File: config.mk
export PLATFORM = ihp-sg13g2
export DESIGN_NAME = spi_tx_core
export DESIGN_NICKNAME = d
export VERILOG_FILES = /design/src/rtl/spi_tx_core.sv
export SDC_FILE = /design/constraint.sdc
export NUM_CORES = 1
export LEC_CHECK = 0
export ABC_AREA = 0
export BUFFER_PORTS_ARGS = -buffer_cell sg13g2_buf_4
export CORE_MARGIN = 20
export CORE_UTILIZATION = 54
export CTS_CLUSTER_DIAMETER = 40
export CTS_CLUSTER_SIZE = 4
export DETAILED_ROUTE_END_ITERATION = 10
export PLACE_DENSITY = 0.77
export SYNTH_ARGS = -nofsm -noshare
export SYNTH_HDL_FRONTEND = slang
export SYNTH_SLANG_ARGS = --single-unit
File: constraint.sdc
create_clock -name i_clk -period 2 [get_ports i_clk]
set_input_delay 0.4 -clock i_clk [delete_from_list [all_inputs] [get_ports i_clk]]
set_output_delay 0.4 -clock i_clk [all_outputs]
set_load 0.05 [all_outputs]
File: src/rtl/spi_tx_core.sv
// Transmit-only SPI master: shifts a latched word out MSB-first on o_mosi with a
// generated o_sck (idle low, programmable half-period) and frames it with o_start/o_finish.
module spi_tx_core #(
  parameter int DATA_WIDTH  = 8,
  parameter int DELAY_WIDTH = 32
) (
  input  logic                   i_clk,
  input  logic                   i_rst_n,
  input  logic                   i_start,
  input  logic [3:0]             i_data_length,
  input  logic [DATA_WIDTH-1:0]  i_data,
  input  logic [DELAY_WIDTH-1:0] i_delay,
  output logic                   o_mosi,
  output logic                   o_sck,
  output logic                   o_start,
  output logic                   o_finish
);

  localparam int IDX_W = (DATA_WIDTH > 1) ? $clog2(DATA_WIDTH) : 1;
  localparam logic [4:0]             LEN_MAX = 5'(DATA_WIDTH);
  localparam logic [DELAY_WIDTH-1:0] DLY_ONE = DELAY_WIDTH'(1);
  localparam logic [IDX_W-1:0]       IDX_ONE = IDX_W'(1);

  typedef enum logic [1:0] {IDLE, SCK_HIGH, SCK_LOW} state_t;

  state_t                 r_state, w_state_nxt;
  logic [DATA_WIDTH-1:0]  r_data, w_data_nxt;
  logic [DELAY_WIDTH-1:0] r_delay, w_delay_nxt;
  logic [DELAY_WIDTH-1:0] r_cnt, w_cnt_nxt;
  logic [IDX_W-1:0]       r_bit_idx, w_bit_idx_nxt;
  logic                   r_mosi, w_mosi_nxt;
  logic                   r_sck, w_sck_nxt;
  logic                   r_start, w_start_nxt;
  logic                   r_finish, w_finish_nxt;

  // Out-of-range operands are folded to their safe values before being latched.
  logic [DELAY_WIDTH-1:0] w_delay_eff;
  logic [4:0]             w_len_in, w_len_eff;
  logic [IDX_W-1:0]       w_idx_init, w_idx_dec;
  logic                   w_cnt_done;

  assign w_delay_eff = (i_delay == '0) ? DLY_ONE : i_delay;
  assign w_len_in    = {1'b0, i_data_length};
  assign w_len_eff   = ((w_len_in == 5'd0) || (w_len_in > LEN_MAX)) ? LEN_MAX : w_len_in;
  assign w_idx_init  = IDX_W'(w_len_eff - 5'd1);
  assign w_idx_dec   = r_bit_idx - IDX_ONE;
  assign w_cnt_done  = (r_cnt == '0);

  // NOTE: state is updated with non-blocking assignments so every register samples
  // the pre-edge values; blocking here would create order-dependent simulation.
  always_ff @(posedge i_clk or negedge i_rst_n) begin
    if (!i_rst_n) r_state <= IDLE;
    else          r_state <= w_state_nxt;
  end

  // NOTE: each combinational block assigns a default first so no path can infer a latch.
  always_comb begin
    w_state_nxt = r_state;
    case (r_state)
      IDLE:     if (i_start)    w_state_nxt = SCK_HIGH;
      SCK_HIGH: if (w_cnt_done) w_state_nxt = SCK_LOW;
      SCK_LOW:  if (w_cnt_done) w_state_nxt = (r_bit_idx == '0) ? IDLE : SCK_HIGH;
      default:                  w_state_nxt = IDLE;
    endcase
  end

  // The counter is preloaded with D-1 so each SCK phase lasts exactly D cycles.
  always_comb begin
    w_data_nxt    = r_data;
    w_delay_nxt   = r_delay;
    w_cnt_nxt     = r_cnt;
    w_bit_idx_nxt = r_bit_idx;
    w_mosi_nxt    = r_mosi;
    w_sck_nxt     = r_sck;
    w_start_nxt   = 1'b0;
    w_finish_nxt  = 1'b0;
    case (r_state)
      IDLE: begin
        w_sck_nxt  = 1'b0;
        w_mosi_nxt = 1'b0;
        if (i_start) begin
          w_data_nxt    = i_data;
          w_delay_nxt   = w_delay_eff;
          w_cnt_nxt     = w_delay_eff - DLY_ONE;
          w_bit_idx_nxt = w_idx_init;
          w_mosi_nxt    = i_data[w_idx_init];
          w_sck_nxt     = 1'b1;
          w_start_nxt   = 1'b1;
        end
      end
      SCK_HIGH: begin
        if (w_cnt_done) begin
          w_sck_nxt = 1'b0;
          w_cnt_nxt = r_delay - DLY_ONE;
        end else begin
          w_cnt_nxt = r_cnt - DLY_ONE;
        end
      end
      SCK_LOW: begin
        if (!w_cnt_done) begin
          w_cnt_nxt = r_cnt - DLY_ONE;
        end else if (r_bit_idx == '0) begin
          w_mosi_nxt   = 1'b0;
          w_finish_nxt = 1'b1;
        end else begin
          w_bit_idx_nxt = w_idx_dec;
          w_mosi_nxt    = r_data[w_idx_dec];
          w_sck_nxt     = 1'b1;
          w_cnt_nxt     = r_delay - DLY_ONE;
        end
      end
      default: begin
        w_sck_nxt  = 1'b0;
        w_mosi_nxt = 1'b0;
      end
    endcase
  end

  // NOTE: the word register is a plain flop bank, so clearing it on reset is cheap and
  // keeps a reset-aborted transfer from leaving stale data behind.
  always_ff @(posedge i_clk or negedge i_rst_n) begin
    if (!i_rst_n) begin
      r_data    <= '0;
      r_delay   <= '0;
      r_cnt     <= '0;
      r_bit_idx <= '0;
      r_mosi    <= 1'b0;
      r_sck     <= 1'b0;
      r_start   <= 1'b0;
      r_finish  <= 1'b0;
    end else begin
      r_data    <= w_data_nxt;
      r_delay   <= w_delay_nxt;
      r_cnt     <= w_cnt_nxt;
      r_bit_idx <= w_bit_idx_nxt;
      r_mosi    <= w_mosi_nxt;
      r_sck     <= w_sck_nxt;
      r_start   <= w_start_nxt;
      r_finish  <= w_finish_nxt;
    end
  end

  assign o_mosi   = r_mosi;
  assign o_sck    = r_sck;
  assign o_start  = r_start;
  assign o_finish = r_finish;

endmodule

=== Word-level counts from Yosys, hierarchy flattened ===
Index checks and enable logic that the tools add are counted.

* Add/sub/neg operators: 5
* $lt $le $gt $ge: 3
* Eq/ne operators: 7
* Muxes and demuxes: 33
* Bitwise gates (word level): 1
* Reductions and logical operators: 14

{| class="wikitable"
|+ Operator list
! kind !! number
|-
| $mux 32 || 5
|-
| $pmux 32 s3 || 1
|-
| $sub 32x1->32 const B || 3
|-
| $logic_not 32->1 || 2
|-
| $mux 1 || 14
|-
| $mux 3 || 4
|-
| $reduce_and 3->1 || 3
|-
| $lt 3x4->1 const B || 2
|-
| $ne 2x2->1 const B || 4
|-
| $bmux 1 s3 || 2
|-
| $mux 2 || 3
|-
| $pmux 1 s3 || 2
|-
| $pmux 2 s3 || 1
|-
| $pmux 3 s2 || 1
|-
| $sub 3x1->3 const B || 2
|-
| $logic_not 5->1 || 1
|-
| $gt 4x4->1 const B || 1
|-
| $reduce_and 2->1 || 2
|-
| $reduce_and 4->1 || 1
|-
| $logic_not 3->1 || 1
|-
| $ne 3x3->1 const B || 1
|-
| $reduce_bool 3->1 || 1
|-
| $eq 2x1->1 const B || 1
|-
| $eq 2x2->1 const B || 1
|-
| other kinds (4) || 4
|}

* Flip-flop bits (word level): 81
* Output and inout bits: 4

=== Logic depth before layout (Yosys ltp) ===
Gate-level depths: netlist of run 1.

* Word-level depth: 8
* Gate-level depth with buffers: 15
* Depth with buffers taken out: 10

=== Least setup slack after synthesis of run 1 ===
OpenSTA, ideal clock, no wires.

* Path type: reg2reg
* Start: reg r_state[0]
* End: reg r_cnt[31]
* Arrival: 1826 ps
* Setup slack: 46 ps
* Stages on the path, launching flop included: 13
* Path buffers: 3
* Path through: dfrbpq_1 -> buf_16 -> xnor2_1 -> buf_4 -> mux2_1 -> nor2_2 -> nand4_1 -> nor4_2 -> nand4_1 -> buf_4 -> nor4_2 -> xnor2_1 -> a21oi_1

* Longest elaborated chain between the ends: 3

{| class="wikitable"
|+ Ends and longest elaborated chain
! item !! RTL line !! text
|-
| from (decl) || 26 || <nowiki>state_t r_state, w_state_nxt;</nowiki>
|-
| from (signal assigned) || 53 || <nowiki>else r_state <= w_state_nxt;</nowiki>
|-
| $eq 2x2->1, or another cell as far along || 77 || <nowiki>case (r_state)</nowiki>
|-
| $ne 3x3->1 (no line), or another cell as far along || - ||
|-
| $reduce_and 3->1 (no line) || - ||
|-
| to (signal assigned) || 134 || <nowiki>r_cnt <= w_cnt_nxt;</nowiki>
|-
| to (decl) || 29 || <nowiki>logic [DELAY_WIDTH-1:0] r_cnt, w_cnt_nxt;</nowiki>
|}

Several ways; a longest one is shown, not always the timed one.
A chain may end at the register's enable or synchronous reset.

=== Worst setup path in the final report of run 1 ===
* Start: reg r_state[1]
* End: reg r_cnt[15]

The elaborated chain is that of the path after synthesis.

==> results.cfg, run 1 <==
[status]
outcome = finished with violations
violations = fanout limit, setup timing

[drt]
drtPass1Iterations = 4
ant_nets = 0
drtIter0Drc = 349
vias = 4545
wirelength_um = 18800
drcViolationCount = 0
routed_via_density = 6.65
routedWlPerCell_um = 27.5

[sta]
rsz0062_at_grt = true
drv_fanout = 1
final.min_clock_period_ns = 2.02
hold_violations = 0
fmax_mhz = 495
fin_ws_ns = -0.0187
drv_slew = 0
maxSlewHeadroom_pct = 88.6
whs_ns = 0.235
fin_skew_ns = 0.00857
period_share_pct = 101
tightestPinTransition_ns = 0.285
finalSetupViolations = 2

[clock_network]
insertion_delay_ns = 0.34
cts-root-buf = buf_4
htreeDepth = 4
tritoncts = built
cts.sinks = 80
clk_pin_slew_ns = 0.03
clockBufferDepth = 2
numCtsBuffers = 17
cts_hold_buffers = 0

[layout]
postLayoutCellArea_um2 = 10500
nets = 732
area_growth_syn_to_layout_pct = 23.2
drive_gt1_share_pct = 19.8
n_antenna_cell = 0

[setup_path]
worst-path-max-fanout = 3
end_kind = register
start_kind = register
cp_data_arrival_time_ns = 2.23
required_ns = 2.21
rr_worst_depth = 13
crit_type = reg2reg

[placement]
place_area_um2 = 9700
hpwl_um = 14300
port-buffer-count = 50
gp_congestion = 0.502

[power]
p_per_area_nw_per_um2 = 395
p_leak_nw = 362
internal_power_mw = 3.30
p_clk_share_pct = 24.3
swShare_pct = 20.6
netSwitchingPower_mw = 0.856
pwr-share-comb_pct = 16.8
p_seq_share_pct = 58.9
peakVddDrop_uv = 6150
power.total_mw = 4.16

[floorplanning]
core_area_um2 = 15200
nWellTaps = 0
die_area_um2 = 27500
start_util_pct = 56.4
die_h_um = 166
dieWidth_um = 166
fp-row-count = 32
pin_count = 51

[logic_synthesis]
yosysSeqAreaShare_pct = 45.8
synth_area_leaders = dfrbpq_1 (46%), mux2_1 (8.3%), a21oi_1 (4.8%)
ys_types = 33
synth.most_common_cell = dfrbpq_1
synthCells = 516
ys_warn_count = 1
synth-seq-cells = 80
synthDominantCellAreaShare_pct = 45.8
netlist_area_um2 = 8550
synth_top_area_cell = dfrbpq_1
synth_commonest_cells = dfrbpq_1 (80), nor2_1 (56), a21oi_1 (45), mux2_1 (39), o21ai_1 (38)
synth_flop_cell = dfrbpq_1
syn-num-nets = 563
syn_avg_cell_area_um2 = 16.6

[global_route]
grt_usage_pct = 8.93
antenna_found_initial = 0
grt_pass1_vias = 4398
grt_max_degree = 17
grt_pass1_wl_um = 28700
gr-total-overflow = 0

[hold_path]
hp-class = in2reg
min_path_cells = 3

[flow_run]
drv_cap = 0
==> power groups by stage <==
| stage | Sequential, mW | Combinational [mW] | Clock [mW] |
|---|---|---|---|
| floorplan | 2.42 | 0.385 | 0 |
| finish | 2.45 | 0.697 | 1.01 |
| detailed placement | 2.46 | 0.616 | 0 |
| CTS | 2.44 | 0.621 | 1.03 |
| global placement | 2.45 | 0.591 | 0 |
| global route | 2.46 | 0.753 | 1.10 |
==> cell type report <==
cell class / count / area [um2]
multi-input cells: 390 / 4290
repair buffers: 185 / 1880
fillers: 692 / 4620
inverters: 11 / 59.9
flip-flops and latches: 80 / 3920
clock buffers: 17 / 392
==> worst max-delay path, cell delays in order (launching register included) <==
cell	delay [ns]
dfrbpq_2	0.19
buf_2	0.08
xor2_1	0.14
buf_2	0.12
and2_1	0.08
a21oi_2	0.07
nand4_1	0.17
nor4_2	0.22
buf_4	0.16
nand3_1	0.17
nor3_2	0.16
buf_1	0.10
xor2_1	0.14
a21oi_2	0.08
==> sequential cells by signal, indices dropped and copies added, names as in the netlist <==
register and count:
o_finish 1, o_mosi 1, o_sck 1, o_start 1, r_bit_idx 3, r_cnt 32, r_data 7, r_delay 32
r_state 2
==> layer usage <==
layer   up-vias  share of wire [%]  routed length (um)  global-route usage (%)
Metal5        -                  0                   0                       0
Metal4        0                6.4                1200                   0.341
Metal3      212                 41                7690                    13.3
Metal2     2093                 53                9880                    23.3
Metal1     2240                  -                   -                       -
==> repair_timing <==
item                       CTS  global route
hold endpoints to repair     0             0
gates resized for setup      7            31
pin swaps                    5            33
setup buffers                4            30
setup endpoints to repair   13            23
==> logic make-up (layout without fill, tap and decap cells) <==
family | Yosys count | count (layout) | synth area share [%]
DFF | 80 | 80 | 45.8
buffers and inverters | 46 | 213 | 5.60
and+or+nand+nor | 212 | 212 | 22.8
xor gates and xnor gates | 28 | 28 | 4.75
muxes | 39 | 39 | 8.27
AOI/OAI and AO/OA | 111 | 111 | 12.8
==> per-stage QoR <==
stage / std cells / setup TNS, ns / utilization [%] / setup WS [ns]
final: 683 / -0.0207 / 69.5 / -0.0187
after global routing: 683 / -0.885 / 69.5 / -0.127
after CTS: 653 / 0 / 67.0 / 0.00421
after detailed placement: 632 / -0.739 / 64.0 / -0.157
after global placement: 632 / -0.363 / 64.0 / -0.102
after floorplan: 516 / 0 / - / 0.0456
==> worst paths after layout <==
kind / startpoint / end / slack [ns]
min in group asynchronous: i_rst_n / r_delay[30] / 0.28
worst max-delay path: r_state[1] / r_cnt[15] / -0.02
worst min-delay path: i_data[5] / r_data[5] / 0.24
worst max register to register: r_state[1] / r_cnt[15] / -0.02
max in group asynchronous: i_rst_n / r_cnt[20] / 1.19
worst min register to register: r_delay[24] / r_delay[24] / 0.28
==> placed cells by master, fill, tap and decap left out, types with 13 or more instances in the layout <==
cell type / instances
a22oi_1: 14
nor2_1: 54
o21ai_1: 38
and2_1: 18
buf_2: 23
mux2_1: 39
xor2_1: 15
nand2_1: 34
a21oi_1: 41
buf_8: 18
buf_1: 101
dfrbpq_1: 78
buf_4: 59
nand4_1: 13
nand3_1: 16
xnor2_1: 13
(Power assumes the default switching activity.)
==> run 2: changes to the inputs <==
--- a/config.mk
+++ b/config.mk
@@ -12,7 +12,7 @@
 export CTS_CLUSTER_DIAMETER = 40
 export CTS_CLUSTER_SIZE = 4
 export DETAILED_ROUTE_END_ITERATION = 10
-export PLACE_DENSITY = 0.77
+export PLACE_DENSITY_LB_ADDON = 0.08
 export SYNTH_ARGS = -nofsm -noshare
 export SYNTH_HDL_FRONTEND = slang
 export SYNTH_SLANG_ARGS = --single-unit
==> results.cfg, run 2 (synthesis results as in run 1) <==
[power]
power.total_mw = 4.11
p_per_area_nw_per_um2 = 393
peakVddDrop_uv = 7820
p_leak_nw = 360

[status]
outcome = finished with violations
violations = fanout limit

[setup_path]
end_kind = register
worst-path-max-fanout = 7
cp_data_arrival_time_ns = 2.18
reg2reg_slack_ns = 0.03
crit_type = reg2reg
required_ns = 2.20
rr_worst_depth = 13
worstReg2RegStart = r_cnt[25]
start_kind = register
r2r-end = r_cnt[27]

[drt]
ant_nets = 0
dr_wl_metal3_um = 7520
drtPass1Iterations = 4
metal4_wirelength_um = 580
drcViolationCount = 0
metal2_length_um = 9520
routedWlPerCell_um = 25.8
drtIter0Drc = 212
routed_via_density = 6.27
vias = 4286
wirelength_um = 17600

[layout]
top_regs = r_cnt x32, r_delay x32, r_data x7
n_antenna_cell = 0
final_common_cell = buf_1
drive_gt1_share_pct = 17.3
nets = 733
area_growth_syn_to_layout_pct = 22.5
most-common-layout-cells = buf_1 (108), dfrbpq_1 (78), buf_4 (58), nor2_1 (55), a21oi_1 (43)

[clock_network]
cts_hold_buffers = 0
cts-root-buf = buf_4
cts.sinks = 80
tritoncts = built
htreeDepth = 4
numCtsBuffers = 17
clk_pin_slew_ns = 0.03
clockBufferDepth = 2
insertion_delay_ns = 0.33

[global_route]
grt_usage_pct = 8.78
grt_pass1_wl_um = 28200
grt_pass1_vias = 4420
gr-total-overflow = 0
antenna_found_initial = 0
grt_max_degree = 17

[floorplanning]
start_util_pct = 56.4
core_area_um2 = 15200
nWellTaps = 0
die_h_um = 166
dieWidth_um = 166
die_area_um2 = 27500
pin_count = 51
fp-row-count = 32

[hold_path]
min_path_cells = 3
hold_start = i_data[5]
worstHoldEndpoint = r_data[5]
hp-class = in2reg

[sta]
hold_violations = 0
finalSetupViolations = 0
period_share_pct = 98.7
rsz0062_at_grt = true
whs_ns = 0.239
tightestPinTransition_ns = 0.295
drv_slew = 0
drv_fanout = 1
fin_ws_ns = 0.0260
fmax_mhz = 507
maxSlewHeadroom_pct = 88.2
fin_skew_ns = 0.00341
final.min_clock_period_ns = 1.97

[placement]
gp_congestion = 0.495
port-buffer-count = 50
hpwl_um = 14000
pre_cts_ws_ns = -0.192

[flow_run]
drv_cap = 0
==> run 2: layout make-up <==
class | count | area, um2
sequential | 80 | 3920
clock buffer | 17 | 392
multi-input combinational | 390 | 4230
timing repair buffer | 186 | 1870
fill | 726 | 4680
inverter | 11 | 59.9
==> run 2: worst max path at each step <==
stage | start | endpoint | slack, ns
global route | r_state[1] | r_cnt[29] | -0.1
detailed placement | r_state[1] | r_cnt[30] | -0.19
finish | r_cnt[25] | r_cnt[27] | 0.03
floorplan | r_state[0] | r_cnt[31] | 0.05
CTS | r_state[1] | r_cnt[28] | -0.006
global placement | r_state[1] | r_cnt[31] | -0.13
==> run 2: what timing repair did <==
item,4_1_cts,5_1_grt
pin swaps,3,19
setup buffers,3,8
endpoints found under the setup margin,23,25
resized for setup,4,20
==> run 2: per-stage QoR <==
step                      util [%]  std cells  instance area [um2]  setup TNS, ns
after floorplan                  -        516                 8550              0
after global placement        65.2        656                 9880         -0.627
final                         69.1        684                10500              0
after detailed placement      65.2        656                 9880          -1.34
after CTS                     68.1        676                10300       -0.00611
after global routing          69.1        684                10500          -1.28
==> run 2: layer usage <==
layer	track usage [%]	part of all wire, %	vias to the layer above
Metal4	0.244	3.3	2
Metal1	-	-	2226
Metal5	0	0.17	-
Metal2	22.5	54	1966
Metal3	13.5	43	92
==> run 2: where the power goes <==
group / switching, mW / internal [mW] / total (mW)
Clock: 0.409 / 0.602 / 1.01
Sequential: 0.0903 / 2.35 / 2.44
Combinational: 0.313 / 0.350 / 0.663
Total: 0.813 / 3.30 / 4.11
==> run 2: worst max-delay path, stage by stage, from the launching register on <==
cell	delay, ns
dfrbpq_1	0.20
nor4_1	0.20
and4_2	0.29
and2_2	0.16
buf_2	0.12
a21oi_1	0.07
a21o_1	0.20
and2_1	0.14
nand4_1	0.06
buf_4	0.11
buf_1	0.08
nor2_2	0.03
xor2_1	0.09
a21oi_1	0.08
